<file path="src/rtl/post_switch_ctrl_pkg.sv">
// Shared types and helpers for the post_switch path sequencer.
// Holds FSM state encoding and counter width rules.
package post_switch_ctrl_pkg;

  localparam int ST_W   = 2;
  localparam int IDLE_W = 8;

  localparam logic [ST_W-1:0] ST_IDLE = 2'd0;
  localparam logic [ST_W-1:0] ST_WAIT = 2'd1;
  localparam logic [ST_W-1:0] ST_HOLD = 2'd2;

  typedef enum logic [ST_W-1:0] {
    IDLE = ST_IDLE,
    WAIT = ST_WAIT,
    HOLD = ST_HOLD
  } state_t;

  // Width able to hold values 0..n-1, never below one bit.
  function automatic int cnt_w(int n);
    return (n <= 2) ? 1 : $clog2(n);
  endfunction

endpackage

</file>
<file path="src/rtl/gmii_gap_detect.sv">
// Inter-frame gap detector on a GMII data-valid stream.
// Ports: clk, rst (sync high), up_dv, gap[7:0] in; gap_ok out.
module gmii_gap_detect
  import post_switch_ctrl_pkg::*;
(
  input  logic              clk,
  input  logic              rst,
  input  logic              up_dv,
  input  logic [IDLE_W-1:0] gap,
  output logic              gap_ok
);

  logic [IDLE_W-1:0] idle_cnt;

  always_ff @(posedge clk) begin
    if (rst) begin
      idle_cnt <= '0;
    end else if (up_dv) begin
      idle_cnt <= '0;
    end else if (idle_cnt != '1) begin
      idle_cnt <= idle_cnt + 1'b1;
    end
  end

  // idle_cnt counts earlier idle cycles, so this cycle is idle
  // number idle_cnt+1; extra bit keeps gap=0 and 255 well behaved.
  assign gap_ok = !up_dv &&
    (({1'b0, idle_cnt} + 9'd1) >= {1'b0, gap});

endmodule

</file>
<file path="src/rtl/post_switch_ctrl.sv">
// Applies path requests to post_switch.select at frame gaps,
// with post-switch hold-off and a forced switch on timeout.
// Ports: clk, rst (sync high), speed, req_select, up_dv in;
//        select, busy, switch_done, timeout_err, switch_cnt[7:0] out.
module post_switch_ctrl
  import post_switch_ctrl_pkg::*;
#(
  parameter int GAP_1G      = 12,
  parameter int GAP_100M    = 24,
  parameter int HOLD_CYCLES = 64,
  parameter int TIMEOUT     = 4096
) (
  input  logic       clk,
  input  logic       rst,
  input  logic       speed,
  input  logic       req_select,
  input  logic       up_dv,
  output logic       select,
  output logic       busy,
  output logic       switch_done,
  output logic       timeout_err,
  output logic [7:0] switch_cnt
);

  localparam int WAIT_W = cnt_w(TIMEOUT);
  localparam int HOLD_W = cnt_w(HOLD_CYCLES + 1);

  localparam logic [IDLE_W-1:0] G1 = IDLE_W'(GAP_1G);
  localparam logic [IDLE_W-1:0] G100 = IDLE_W'(GAP_100M);
  localparam logic [WAIT_W-1:0] W_LAST = WAIT_W'(TIMEOUT - 1);
  localparam logic [HOLD_W-1:0] H_LAST = HOLD_W'(HOLD_CYCLES - 1);

  state_t            state;
  logic [WAIT_W-1:0] wait_cnt;
  logic [HOLD_W-1:0] hold_cnt;
  logic [IDLE_W-1:0] gap;
  logic              gap_ok;

  assign gap  = speed ? G1 : G100;
  assign busy = (state != IDLE);

  gmii_gap_detect u_gap (
    .clk    (clk),
    .rst    (rst),
    .up_dv  (up_dv),
    .gap    (gap),
    .gap_ok (gap_ok)
  );

  always_ff @(posedge clk) begin
    if (rst) begin
      state       <= IDLE;
      select      <= 1'b0;
      switch_done <= 1'b0;
      timeout_err <= 1'b0;
      switch_cnt  <= '0;
      wait_cnt    <= '0;
      hold_cnt    <= '0;
    end else begin
      switch_done <= 1'b0;
      timeout_err <= 1'b0;
      unique case (state)
        IDLE: begin
          wait_cnt <= '0;
          if (req_select != select) state <= WAIT;
        end
        WAIT: begin
          if (req_select == select) begin
            state <= IDLE;
          end else if (gap_ok || wait_cnt == W_LAST) begin
            select      <= req_select;
            switch_cnt  <= switch_cnt + 8'd1;
            hold_cnt    <= '0;
            switch_done <= 1'b1;
            timeout_err <= !gap_ok;
            state       <= HOLD;
          end else begin
            wait_cnt <= wait_cnt + 1'b1;
          end
        end
        HOLD: begin
          if (hold_cnt == H_LAST) state <= IDLE;
          else hold_cnt <= hold_cnt + 1'b1;
        end
        default: state <= IDLE;
      endcase
    end
  end

endmodule

</file>
<file path="config.mk">
export PLATFORM = asap7
export DESIGN_NAME = post_switch_ctrl
export DESIGN_NICKNAME = d
export VERILOG_FILES = /design/src/rtl/post_switch_ctrl_pkg.sv /design/src/rtl/gmii_gap_detect.sv /design/src/rtl/post_switch_ctrl.sv
export SDC_FILE = /design/constraint.sdc
export NUM_CORES = 1
export LEC_CHECK = 0
export CORE_MARGIN = 2
export CORE_UTILIZATION = 55
export CORNER = BC
export DETAILED_ROUTE_END_ITERATION = 6
export DONT_BUFFER_PORTS = 1
export PLACE_DENSITY = 0.79
export SLEW_MARGIN = 25
export SYNTH_ARGS = -nofsm -noshare
export SYNTH_HDL_FRONTEND = slang
export SYNTH_HIERARCHICAL = 1
export SYNTH_MINIMUM_KEEP_SIZE = 0
export SYNTH_SLANG_ARGS = --single-unit
</file>
<file path="constraint.sdc">
# times in ps, capacitances in fF
create_clock -name clk -period 600 [get_ports clk]
set_input_delay 90 -clock clk [delete_from_list [all_inputs] [get_ports clk]]
set_output_delay 90 -clock clk [all_outputs]
set_load 0.5 [all_outputs]
</file>
# Word level (Yosys, flattened, before mapping)
# Cells that the tools add are included.
# totals
regBits,40
inputBits,5
elab_cells,60
# op_classes
add_sub_neg,5
order_cmp,1
eq_ne,14
muxes,14
bitwise_logic,3
reduce_logical,15
# ops
cell,count
2-to-1 mux 12 bit,2
case mux 12 bit (2 select lines),1
2-to-1 mux 7 bit,3
"adder 8 x 1 -> 8 bit, second input constant",2
case mux 7 bit (2 select lines),1
"adder 12 x 1 -> 12 bit, second input constant",1
"equality test 12 bit, second input constant",1
"!= test 2 bit, second input constant",6
"adder 8 x 1 -> 9 bit, second input constant",1
greater-or-equal comparator 9 x 5 -> 1 bit,1
AND reduction 3 bit,3
2-to-1 mux 2 bit,4
"!= test 8 bit, second input constant",1
"adder 7 x 1 -> 7 bit, second input constant",1
"equality test 7 x 6 -> 1 bit, second input constant",1
case mux 2 bit (3 select lines),1
nonzero test 2 bit,3
2-to-1 mux 5 bit,1
AND reduction 4 bit,1
OR reduction 4 bit,1
"!= test 3 bit, second input constant",1
NOT 1 bit,3
OR reduction 3 bit,1
"equality test 2 x 1 -> 1 bit, second input constant",1
9 further kinds,10

# Logic depth before layout (Yosys ltp)
# Gate-level depths: netlist (run 1).
# depth
depth_word,7
ltp_mapped,15
depth_no_buf,12

# By module
# Netlist (run 1), hierarchy kept.
# by_module_without_submodules
module,n_inst,cells_each,area_per_inst_um2
post_switch_ctrl,1,204,25.384
gmii_gap_detect,1,82,9.812

# Worst setup path before layout (run 1)
# Ideal clock, no wire load.
# synth_timing
kind,reg2reg
from,register u_gap.idle_cnt[4]
to,register wait_cnt[11]
setup_ps,15.2
t_arrival_ps,356.2
setup_slack_ps,228.6
stages_incl_launch_ff,16
path_buffers,3
synth_period_minus_slack_ps,371.4
path_cell_list,DFFHQNx1 BUFx6f OR5x1 BUFx3 OR3x2 INVx1 FAx1 AOI211x1 AND3x1 AO221x2 INVx1 AND3x1 AO22x1 BUFx3 AND5x1 AO21x1
# synth_between
elab_chain_cells,6
# synth_rtl
element,line,text
from (decl),gmii_gap_detect.sv:13,logic [IDLE_W-1:0] idle_cnt;
from (signal assigned),gmii_gap_detect.sv:21,idle_cnt <= idle_cnt + 1'b1;
adder 8 x 1 -> 9 bit,gmii_gap_detect.sv:28,"(({1'b0, idle_cnt} + 9'd1) >= {1'b0, gap});"
greater-or-equal comparator 9 x 5 -> 1 bit,gmii_gap_detect.sv:28,
logical AND 1 bit,gmii_gap_detect.sv:27,assign gap_ok = !up_dv &&
via gap_ok,post_switch_ctrl.sv:37,logic gap_ok;
logical OR 1 bit,post_switch_ctrl.sv:70,end else if (gap_ok || wait_cnt == W_LAST) begin
!= test 2 bit (no source line),--,
AND reduction 3 bit (no source line),--,
to (signal assigned),post_switch_ctrl.sv:78,wait_cnt <= wait_cnt + 1'b1;
to (decl),post_switch_ctrl.sv:34,logic [WAIT_W-1:0] wait_cnt;
# The timed path passes the listed nets, and every way through them passes these cells.
# A chain may end at the register's enable or synchronous reset.

# Final worst setup path (run 1)
# layout_timing
from,register u_gap.idle_cnt[0]
to,register hold_cnt[5]
# layout_between
elab_chain_cells,6
# layout_rtl
element,line,text
adder 8 x 1 -> 9 bit,gmii_gap_detect.sv:28,
greater-or-equal comparator 9 x 5 -> 1 bit,gmii_gap_detect.sv:28,
logical AND 1 bit,gmii_gap_detect.sv:27,
via gap_ok,post_switch_ctrl.sv:37,
logical OR 1 bit,post_switch_ctrl.sv:70,
!= test 2 bit (no source line),--,
AND reduction 4 bit (no source line),--,
to (signal assigned),post_switch_ctrl.sv:83,else hold_cnt <= hold_cnt + 1'b1;
to (decl),post_switch_ctrl.sv:35,logic [HOLD_W-1:0] hold_cnt;
# The timed path passes the listed nets, and every way through them passes these cells.

==> flow_summary_export.csv, run 1 <==
group,metric,value,unit
cts,cts_tree,"done",
setup_path,worst_r2r_path_depth,11,
pwr,p_per_area,4587,nW/um2
synthesis,synth.avg_cell_area,0.1231,um2
setup_path,regToRegEndpoint,"hold_cnt[5]",
setup_path,critical_path_class,"reg2reg",
routing,wirelength,562,um
routing,avgViaCountPerCell,6.888,
setup_path,r2r_start,"u_gap/idle_cnt[0]",
timing,rsz0062_at_grt,"no",
cts,cts-buffers-inserted,5,
setup_path,required,638,ps
cts,ctsResizeCount,0,
cells_and_area,fin_util,0.5843,
cts,cts_setup_buffers,0,
synthesis,synthTopCellsByArea,"DFFHQNx1 33%, INVx1 5.5%, AO21x1 4.5%",
routing,drt_iter0_drc,78,
cells_and_area,finalNonFillerCells,348,
cells_and_area,synthToLayoutAreaGrowth,3.190,%
setup_path,r2r_setup_slack,205,ps
synthesis,yosysTopAreaCell,"DFFHQNx1",
cts,path_clk_slew,27,ps
timing,slew_violations,0,
cts,cts_root_buffer,"BUFx2",
global_route,grt_pass1_wl,954,um
setup_path,cp_max_fo,19,
global_route,grt.overflow.total,0,
timing,fin_crit_sh,0.6590,
timing,finalHoldViolCount,0,
cts,ctsHoldBuffers,0,
setup_path,setup.worst_path.start,"u_gap/idle_cnt[0]",
placement,gpl.final_weighted_congestion,0.5298,
cts,clockBufferDepth,2,
synthesis,synthDistinctLibCells,42,
global_route,track_usage,0.04759,
cells_and_area,layout-drive-gt1-share,0.2379,
synthesis,netlist_area,35.20,um2
timing,max_freq,2529,MHz
cells_and_area,final_nets,295,
timing,setup_tns,0,ps
timing,tightest_slew,137.8,ps
routing,detail_route.wl_per_cell,1.615,um
timing,post-route-min-period,395.4,ps
pwr,p_leak,21.84,nW
routing,vias,2397,
routing,detail-route-antenna-nets,0,
placement,dp_cells,340,
synthesis,synth_flop_cell,"DFFHQNx1",
synthesis,synth_commonest_cells,"44 x INVx1, 40 x DFFHQNx1, 18 x AO21x1, 15 x AND3x1",
synthesis,ys_seq_elements,40,
floorplan,die_h,12.00,um
placement,placed_area,35.65,um2
routing,route.detailed.drc,0,
synthesis,synthDominantCellAreaShare,0.3314,
synthesis,async_flop_share,0,
flow_run,cap_violations,0,
synthesis,yosysSeqAreaShare,0.3314,
setup_path,cp.arrival,434,ps
timing,fin_skew,4.037,ps
setup_path,cp-endpoint,"hold_cnt[5]",
pwr,ir_drop,1.113,mV
worst_hold_path,worstHoldPathType,"reg2reg",
setup_path,end_kind,"register",
placement,dpl.hpwl,420.1,um
global_route,grt_start_max_net_pins,27,
timing,setup_viol,0,
outcome,outcome,"finished clean",
cells_and_area,diodes,0,
cts,numClockSinks,40,
timing,slew-limit-headroom,0.5695,
placement,port_buffers,0,
cells_and_area,n_fill_cell,345,
floorplan,fp.coreArea,62.15,um2
setup_path,start_kind,"register",
synthesis,yosysMostFrequentCell,"INVx1",
pwr,finalPower,0.1666,mW
floorplan,dieArea,144.0,um2
floorplan,io_pins,17,
synthesis,syn_inst,286,
floorplan,rows,29,
global_route,grt_pass1_vias,2194,
routing,dr.pass1.iters,4,
cells_and_area,multi_input_area,19.80,um2
cells_and_area,stdcell_area,36.32,um2
cells_and_area,seqCellArea,11.66,um2
floorplan,floorplan.initialDensity,0.5663,
cts,clk_latency,40,ps
cts,cts_max_level,2,
synthesis,yosys_warnings,33,
floorplan,die_w,12.00,um
-- layout make-up --
class / count / share of cell area
flip-flops and latches: 40 / 0.3212
clock buffers: 7 / 0.01646
inverters: 44 / 0.05299
clock inverters: 1 / 0.002007
multi-input cells: 185 / 0.5452
well taps: 58 / 0.04657
tie cells: 13 / 0.01566
-- where the power goes --
group          leakage [nW]  internal [mW]  switching [mW]  total (mW)
registers              6.59          0.100         0.00136       0.102
clock network         0.440         0.0202          0.0338      0.0540
logic                  14.8        0.00443         0.00652      0.0110
-- state kept, by name, indices dropped and copies added, names as in the netlist --
| name | cells |
|---|---|
| hold_cnt | 7 |
| u_gap/idle_cnt | 8 |
| state | 2 |
| select | 1 |
| wait_cnt | 12 |
| timeout_err | 1 |
| switch_cnt | 8 |
| switch_done | 1 |
-- through the flow --
stage	worst slack (ps)	hold slack (ps)
finish	204.6	41.77
global placement	207.2	40.61
global route	189.4	43.82
CTS	206.8	41.82
detailed placement	202.2	40.74
floorplan	228.6	39.15
-- critical path, stage by stage, from the launching register on --
cell and delay, ps:
DFFHQNx1 61, OR5x1 51, OR3x2 33, INVx1 13, FAx1 36, AOI211x1 17, AND3x1 20, AO221x2 20
INVx1 18, AO21x1 62, AO21x1 33, OA211x2 27
-- logic make-up after synthesis --
family | synth area share
simple gates | 0.2651
xor+xnor | 0.04557
compound gates | 0.2461
fa+ha+maj | 0.005800
flops | 0.3314
buf+inv | 0.1036
other cells | 0.002486
-- cells in the final DEF (no fill, tap or decap), types with 6 or more instances in the layout --
cell / netlist / final
INVx1: 44 / 44
DFFHQNx1: 40 / 40
AO21x1: 18 / 18
AND3x1: 15 / 15
NAND2x1: 13 / 13
OR3x1: 13 / 13
OA21x2: 13 / 13
NOR2x1: 11 / 11
TIELOx1: 1 / 11
OAI21x1: 10 / 10
AOI21x1: 10 / 10
OA211x2: 10 / 10
AND2x2: 9 / 9
OR2x2: 8 / 8
OR5x1: 6 / 6
-- layer usage --
metal  global-route usage  routed length, um  share of wire
M7                      0                  0              0
M6                      0                  0              0
M5                0.01219                 17          0.030
M4                0.01565                 41          0.073
M3                0.09816                284           0.51
M2                 0.1032                219           0.39
-- worst min-delay path by stage --
stage,from,end,slack [ps],cells after the start
after floorplan,hold_cnt[6],hold_cnt[6],39,2
after global placement,hold_cnt[6],hold_cnt[6],41,2
after detailed placement,hold_cnt[6],hold_cnt[6],41,2
after CTS,hold_cnt[6],hold_cnt[6],42,2
after global routing,rst,state[1],44,1
final,hold_cnt[6],hold_cnt[6],42,2
(Power assumes the default switching activity.)
==> inputs of run 2 (changes only) <==
clock period = 390 ps   (was 600 ps; I/O delays follow)
==> run 2 against run 1 <==
Against the previous run:
- worst hold slack worse by 32 ps
- utilization up 0.80 points
- combinational power up 63%
- final cell count up 1.7%
- critical path type unchanged
- highest routed layer unchanged
==> flow_summary_export.csv, run 2 (synthesized netlist as in run 1, its figures left out) <==
group,metric,value,unit
setup_path,critPathTopFamily,"simple AND/OR/NAND/NOR gates",
setup_path,cp_max_fo,7,
placement,dp_cells,346,
cells_and_area,finalNonFillerCells,354,
timing,setup_tns,0,ps
routing,detail_route.wl_per_cell,1.613,um
cells_and_area,final_nets,301,
floorplan,fp.coreArea,62.15,um2
cells_and_area,synthToLayoutAreaGrowth,4.599,%
routing,wl_m2,216,um
pwr,ir_drop,1.969,mV
pwr,p_leak,22.68,nW
floorplan,rows,29,
floorplan,die_h,12.00,um
timing,layout_setup_ws,38.63,ps
placement,gpl.final_weighted_congestion,0.5584,
routing,m3_wirelength,287,um
cts,ctsHoldBuffers,0,
setup_path,cp.arrival,384,ps
cells_and_area,layout-drive-gt1-share,0.2534,
setup_path,end_kind,"register",
setup_path,required,423,ps
cells_and_area,fin_util,0.5923,
cells_and_area,top_regs,"wait_cnt (12), switch_cnt (8), u_gap/idle_cnt (8)",
routing,avgViaCountPerCell,6.927,
floorplan,die_w,12.00,um
pwr,p_per_area,6968,nW/um2
routing,vias,2452,
timing,setup_viol,0,
routing,m4_length,45,um
timing,fin_skew,5.255,ps
cts,ctsResizeCount,0,
global_route,grt_start_max_net_pins,27,
global_route,grt_pass1_wl,963,um
global_route,grt.overflow.total,0,
setup_path,crit_buf_inv,3,
cts,cts-buffers-inserted,5,
flow_run,cap_violations,0,
pwr,finalPower,0.2565,mW
routing,wirelength,571,um
cts,cts_tree,"done",
placement,dpl.hpwl,425.8,um
cts,cts_max_level,2,
floorplan,dieArea,144.0,um2
timing,max_freq,2846,MHz
outcome,outcome,"finished clean",
timing,finalHoldViolCount,0,
cts,clk_latency,43,ps
cts,cts_root_buffer,"BUFx2",
timing,fin_crit_sh,0.9009,
routing,dr.pass1.iters,3,
routing,detail-route-antenna-nets,0,
worst_hold_path,worstHoldPathType,"in2reg",
timing,post-route-min-period,351.4,ps
cts,path_clk_slew,31,ps
routing,drt_iter0_drc,69,
routing,route.detailed.drc,0,
cells_and_area,largest_register_ffs,12,
setup_path,start_kind,"register",
cells_and_area,diodes,0,
cts,cts_setup_buffers,0,
floorplan,io_pins,17,
setup_path,crit_path_max_incr_delay,55,ps
floorplan,floorplan.initialDensity,0.5663,
cells_and_area,final_cell_mix,"44 x INVx1, 40 x DFFHQNx1, 18 x AO21x1",
cts,numClockSinks,40,
setup_path,cp_cell_sequence,"OR5x1 -> OR3x2 -> INVx1 -> FAx1 -> AOI211x1 -> AND3x1 -> AO221x2 -> INVx1 -> AND3x1 -> AO22x1 -> BUFx3 -> AO21x1 -> AOI21x1",
timing,slew-limit-headroom,0.5966,
timing,slew_violations,0,
timing,tightest_slew,129.1,ps
placement,port_buffers,0,
cts,clockBufferDepth,2,
cells_and_area,regMostFlops,"wait_cnt",
placement,dp_slack,38.44,ps
setup_path,critical_path_class,"reg2reg",
setup_path,slowest_stage,"DFFHQNx1",
global_route,track_usage,0.04812,
global_route,grt_pass1_vias,2189,
cells_and_area,n_fill_cell,340,
cells_and_area,mostFrequentLayoutCell,"INVx1",
timing,rsz0062_at_grt,"no",
==> run 2: cell count changes in the layout (fill, tap and decap cells not counted), sizes merged <==
| cell | before | now |
|---|---|---|
| BUF | 7 | 11 |
| INV | 45 | 47 |
==> run 2: report_power, final <==
part / internal, mW / leakage (nW) / switching (mW)
Sequential: 0.154 / 6.59 / 0.00160
Clock: 0.0236 / 0.429 / 0.0590
Combinational: 0.00727 / 15.7 / 0.0106
Total: 0.185 / 22.7 / 0.0712
==> run 2: worst paths after layout <==
check | from | endpoint | slack, ps | cells after the start
hold / removal | rst | state[1] | 10 | 1
hold reg to reg | switch_cnt[5] | switch_cnt[5] | 42 | 1
setup / recovery | u_gap/idle_cnt[1] | wait_cnt[3] | 39 | 13
setup reg to reg | u_gap/idle_cnt[1] | wait_cnt[3] | 39 | 13
==> run 2: per-layer routing <==
layer,global-route usage,vias up,share of wire
M1,-,999,-
M2,0.1041,1331,0.38
M3,0.09590,103,0.50
M4,0.01781,19,0.079
M5,0.01524,0,0.039
M6,0,0,0
M7,0,-,0
==> run 2: metrics by stage <==
| step | hold slack (ps) | area (um2) |
|---|---|---|
| 4_1_cts | 8.809 | 36.81 |
| 3_5_place_dp | 41.45 | 36.17 |
| 6_report | 9.991 | 36.81 |
| 5_1_grt | 6.801 | 36.81 |
| 3_3_place_gp | 40.19 | 36.17 |
| 2_1_floorplan | 39.15 | 35.68 |
==> run 2: final cells by class <==
| cell class | instances | area [um2] | area share |
|---|---|---|---|
| flip-flops and latches | 40 | 11.66 | 0.3168 |
| clock inverters | 3 | 0.2770 | 0.007525 |
| repair buffers | 6 | 0.5249 | 0.01426 |
| tie cells | 13 | 0.5686 | 0.01545 |
| multi-input cells | 185 | 19.80 | 0.5378 |
| clock buffers | 5 | 0.3645 | 0.009901 |
| well taps | 58 | 1.691 | 0.04594 |
| inverters | 44 | 1.925 | 0.05228 |
==> inputs of run 3 (changes only) <==
PLACE_DENSITY = 0.73   (was 0.79)
==> run 3 against run 2 <==
Against the previous run:
- cell area rose by 0.99%
- sequential share of layout area fell by 0.31 points
- non-clock buffer count grew 2
==> flow_summary_export.csv, run 3 (synthesized netlist as in run 1, its figures left out) <==
group,metric,value,unit
outcome,outcome,"finished clean",
routing,detail_route.wl_per_cell,1.643,um
global_route,grt_start_max_net_pins,27,
pwr,p_leak,23.18,nW
setup_path,crit_cells,12,
cells_and_area,final_cell_mix,"44 x INVx1, 40 x DFFHQNx1, 18 x AO21x1",
placement,dpl.hpwl,433.6,um
setup_path,slowest_stage,"DFFHQNx1",
cells_and_area,finalNonFillerCells,356,
cts,path_clk_slew,28,ps
global_route,grt.overflow.total,0,
setup_path,cp-endpoint,"switch_cnt[5]",
setup_path,critPathTopFamily,"simple AND/OR/NAND/NOR gates",
worst_hold_path,worstHoldPathType,"in2reg",
floorplan,rows,29,
setup_path,required,420,ps
routing,drt_iter0_drc,103,
cells_and_area,diodes,0,
global_route,grt_pass1_vias,2180,
routing,route.detailed.drc,0,
cells_and_area,final_nets,303,
cells_and_area,stdcell_area,37.18,um2
cells_and_area,layout-drive-gt1-share,0.2584,
placement,placed_area,36.35,um2
routing,avgViaCountPerCell,6.860,
timing,max_freq,2844,MHz
routing,wl_m2,241,um
cells_and_area,largest_register_ffs,12,
cts,clockBufferDepth,2,
routing,wirelength,585,um
routing,m3_wirelength,289,um
cts,cts_root_buffer,"BUFx2",
pwr,p_per_area,7338,nW/um2
timing,setup_tns,0,ps
setup_path,cp_cell_sequence,"OR5x1 -> OR3x2 -> INVx1 -> FAx1 -> AOI211x1 -> AND3x1 -> AO221x2 -> INVx1 -> AO21x1 -> BUFx3 -> OR3x1 -> AOI21x1",
cts,cts_setup_buffers,0,
setup_path,crit_path_max_incr_delay,41,ps
floorplan,dieArea,144.0,um2
routing,detail-route-antenna-nets,0,
routing,m4_length,36,um
floorplan,die_h,12.00,um
cts,cts_tree,"done",
timing,tightest_slew,130.0,ps
timing,finalHoldViolCount,0,
cells_and_area,fin_util,0.5982,
timing,slew_violations,0,
setup_path,cp.arrival,381,ps
setup_path,crit_top_cell,"INVx1",
setup_path,critical_path_class,"reg2reg",
setup_path,r2r_start,"u_gap/idle_cnt[4]",
setup_path,worst_r2r_path_depth,12,
setup_path,regToRegEndpoint,"switch_cnt[5]",
cts,clk_latency,41,ps
timing,timing.hold.ws,10.99,ps
setup_path,setup.worst_path.start,"u_gap/idle_cnt[4]",
routing,vias,2442,
global_route,track_usage,0.04874,
cts,ctsResizeCount,0,
setup_path,r2r_setup_slack,38,ps
floorplan,fp.coreArea,62.15,um2
setup_path,start_kind,"register",
cells_and_area,synthToLayoutAreaGrowth,5.634,%
setup_path,cp_max_fo,11,
cells_and_area,regMostFlops,"wait_cnt",
pwr,ir_drop,1.893,mV
routing,dr.pass1.iters,2,
timing,post-route-min-period,351.6,ps
cells_and_area,mostFrequentLayoutCell,"INVx1",
setup_path,end_kind,"register",
timing,fin_skew,3.935,ps
placement,gpl.final_weighted_congestion,0.5483,
flow_run,cap_violations,0,
timing,rsz0062_at_grt,"no",
cells_and_area,top_regs,"wait_cnt (12), switch_cnt (8), u_gap/idle_cnt (8)",
floorplan,io_pins,17,
floorplan,floorplan.initialDensity,0.5663,
timing,fin_crit_sh,0.9015,
timing,slew-limit-headroom,0.5938,
cts,cts-buffers-inserted,5,
placement,dp_cells,348,
cts,ctsHoldBuffers,0,
cts,numClockSinks,40,
timing,setup_viol,0,
global_route,grt_pass1_wl,962,um
floorplan,die_w,12.00,um
placement,port_buffers,0,
setup_path,crit_buf_inv,3,
cts,cts_max_level,2,
[run 3: metal layers]
metal	vias up	track usage	share of wire
M4	17	0.01484	0.062
M6	0	0	0
M5	0	0.01413	0.029
M2	1322	0.1076	0.41
M1	1003	-	-
M3	100	0.09878	0.49
M7	-	0	0
[run 3: how the worst min path moves through the flow]
stage               cells after the start          end   startpoint
floorplan                               2  hold_cnt[6]  hold_cnt[6]
global placement                        2  hold_cnt[6]  hold_cnt[6]
detailed placement                      2  hold_cnt[6]  hold_cnt[6]
CTS                                     1     state[1]          rst
global route                            1     state[1]          rst
finish                                  1     state[1]          rst
[run 3: layout make-up]
| class | count | area, um2 |
|---|---|---|
| Inverter | 44 | 1.925 |
| Clock buffer | 7 | 0.7144 |
| Sequential cell | 40 | 11.66 |
| Multi-Input combinational cell | 185 | 19.80 |
| Tap cell | 58 | 1.691 |
| Clock inverter | 1 | 0.1166 |
| Timing Repair Buffer | 8 | 0.6998 |
| Tie cell | 13 | 0.5686 |
| Fill cell | 351 | 24.98 |
[run 3: where the power goes]
group	total, mW	internal, mW	leakage, nW	switching (mW)
clock	0.0987	0.0435	0.631	0.0552
sequential	0.156	0.154	6.59	0.00135
combinational	0.0185	0.00746	16.0	0.0110
total	0.273	0.205	23.2	0.0675
[run 3: worst register-to-register path, stage delays in order, from the launching register on]
cell,delay [ps]
DFFHQNx1,41
OR5x1,37
OR3x2,29
INVx1,13
FAx1,35
AOI211x1,17
AND3x1,20
AO221x2,20
INVx1,18
AO21x1,41
BUFx3,33
OR3x1,28
AOI21x1,10
[run 3: stage by stage]
stage | power [mW] | setup WS [ps]
final | 0.2728 | 38.42
after floorplan | 0.1801 | 18.65
after global placement | 0.1800 | 47.49
after global routing | 0.2806 | 28.34
after CTS | 0.2739 | 39.91
after detailed placement | 0.1801 | 43.49
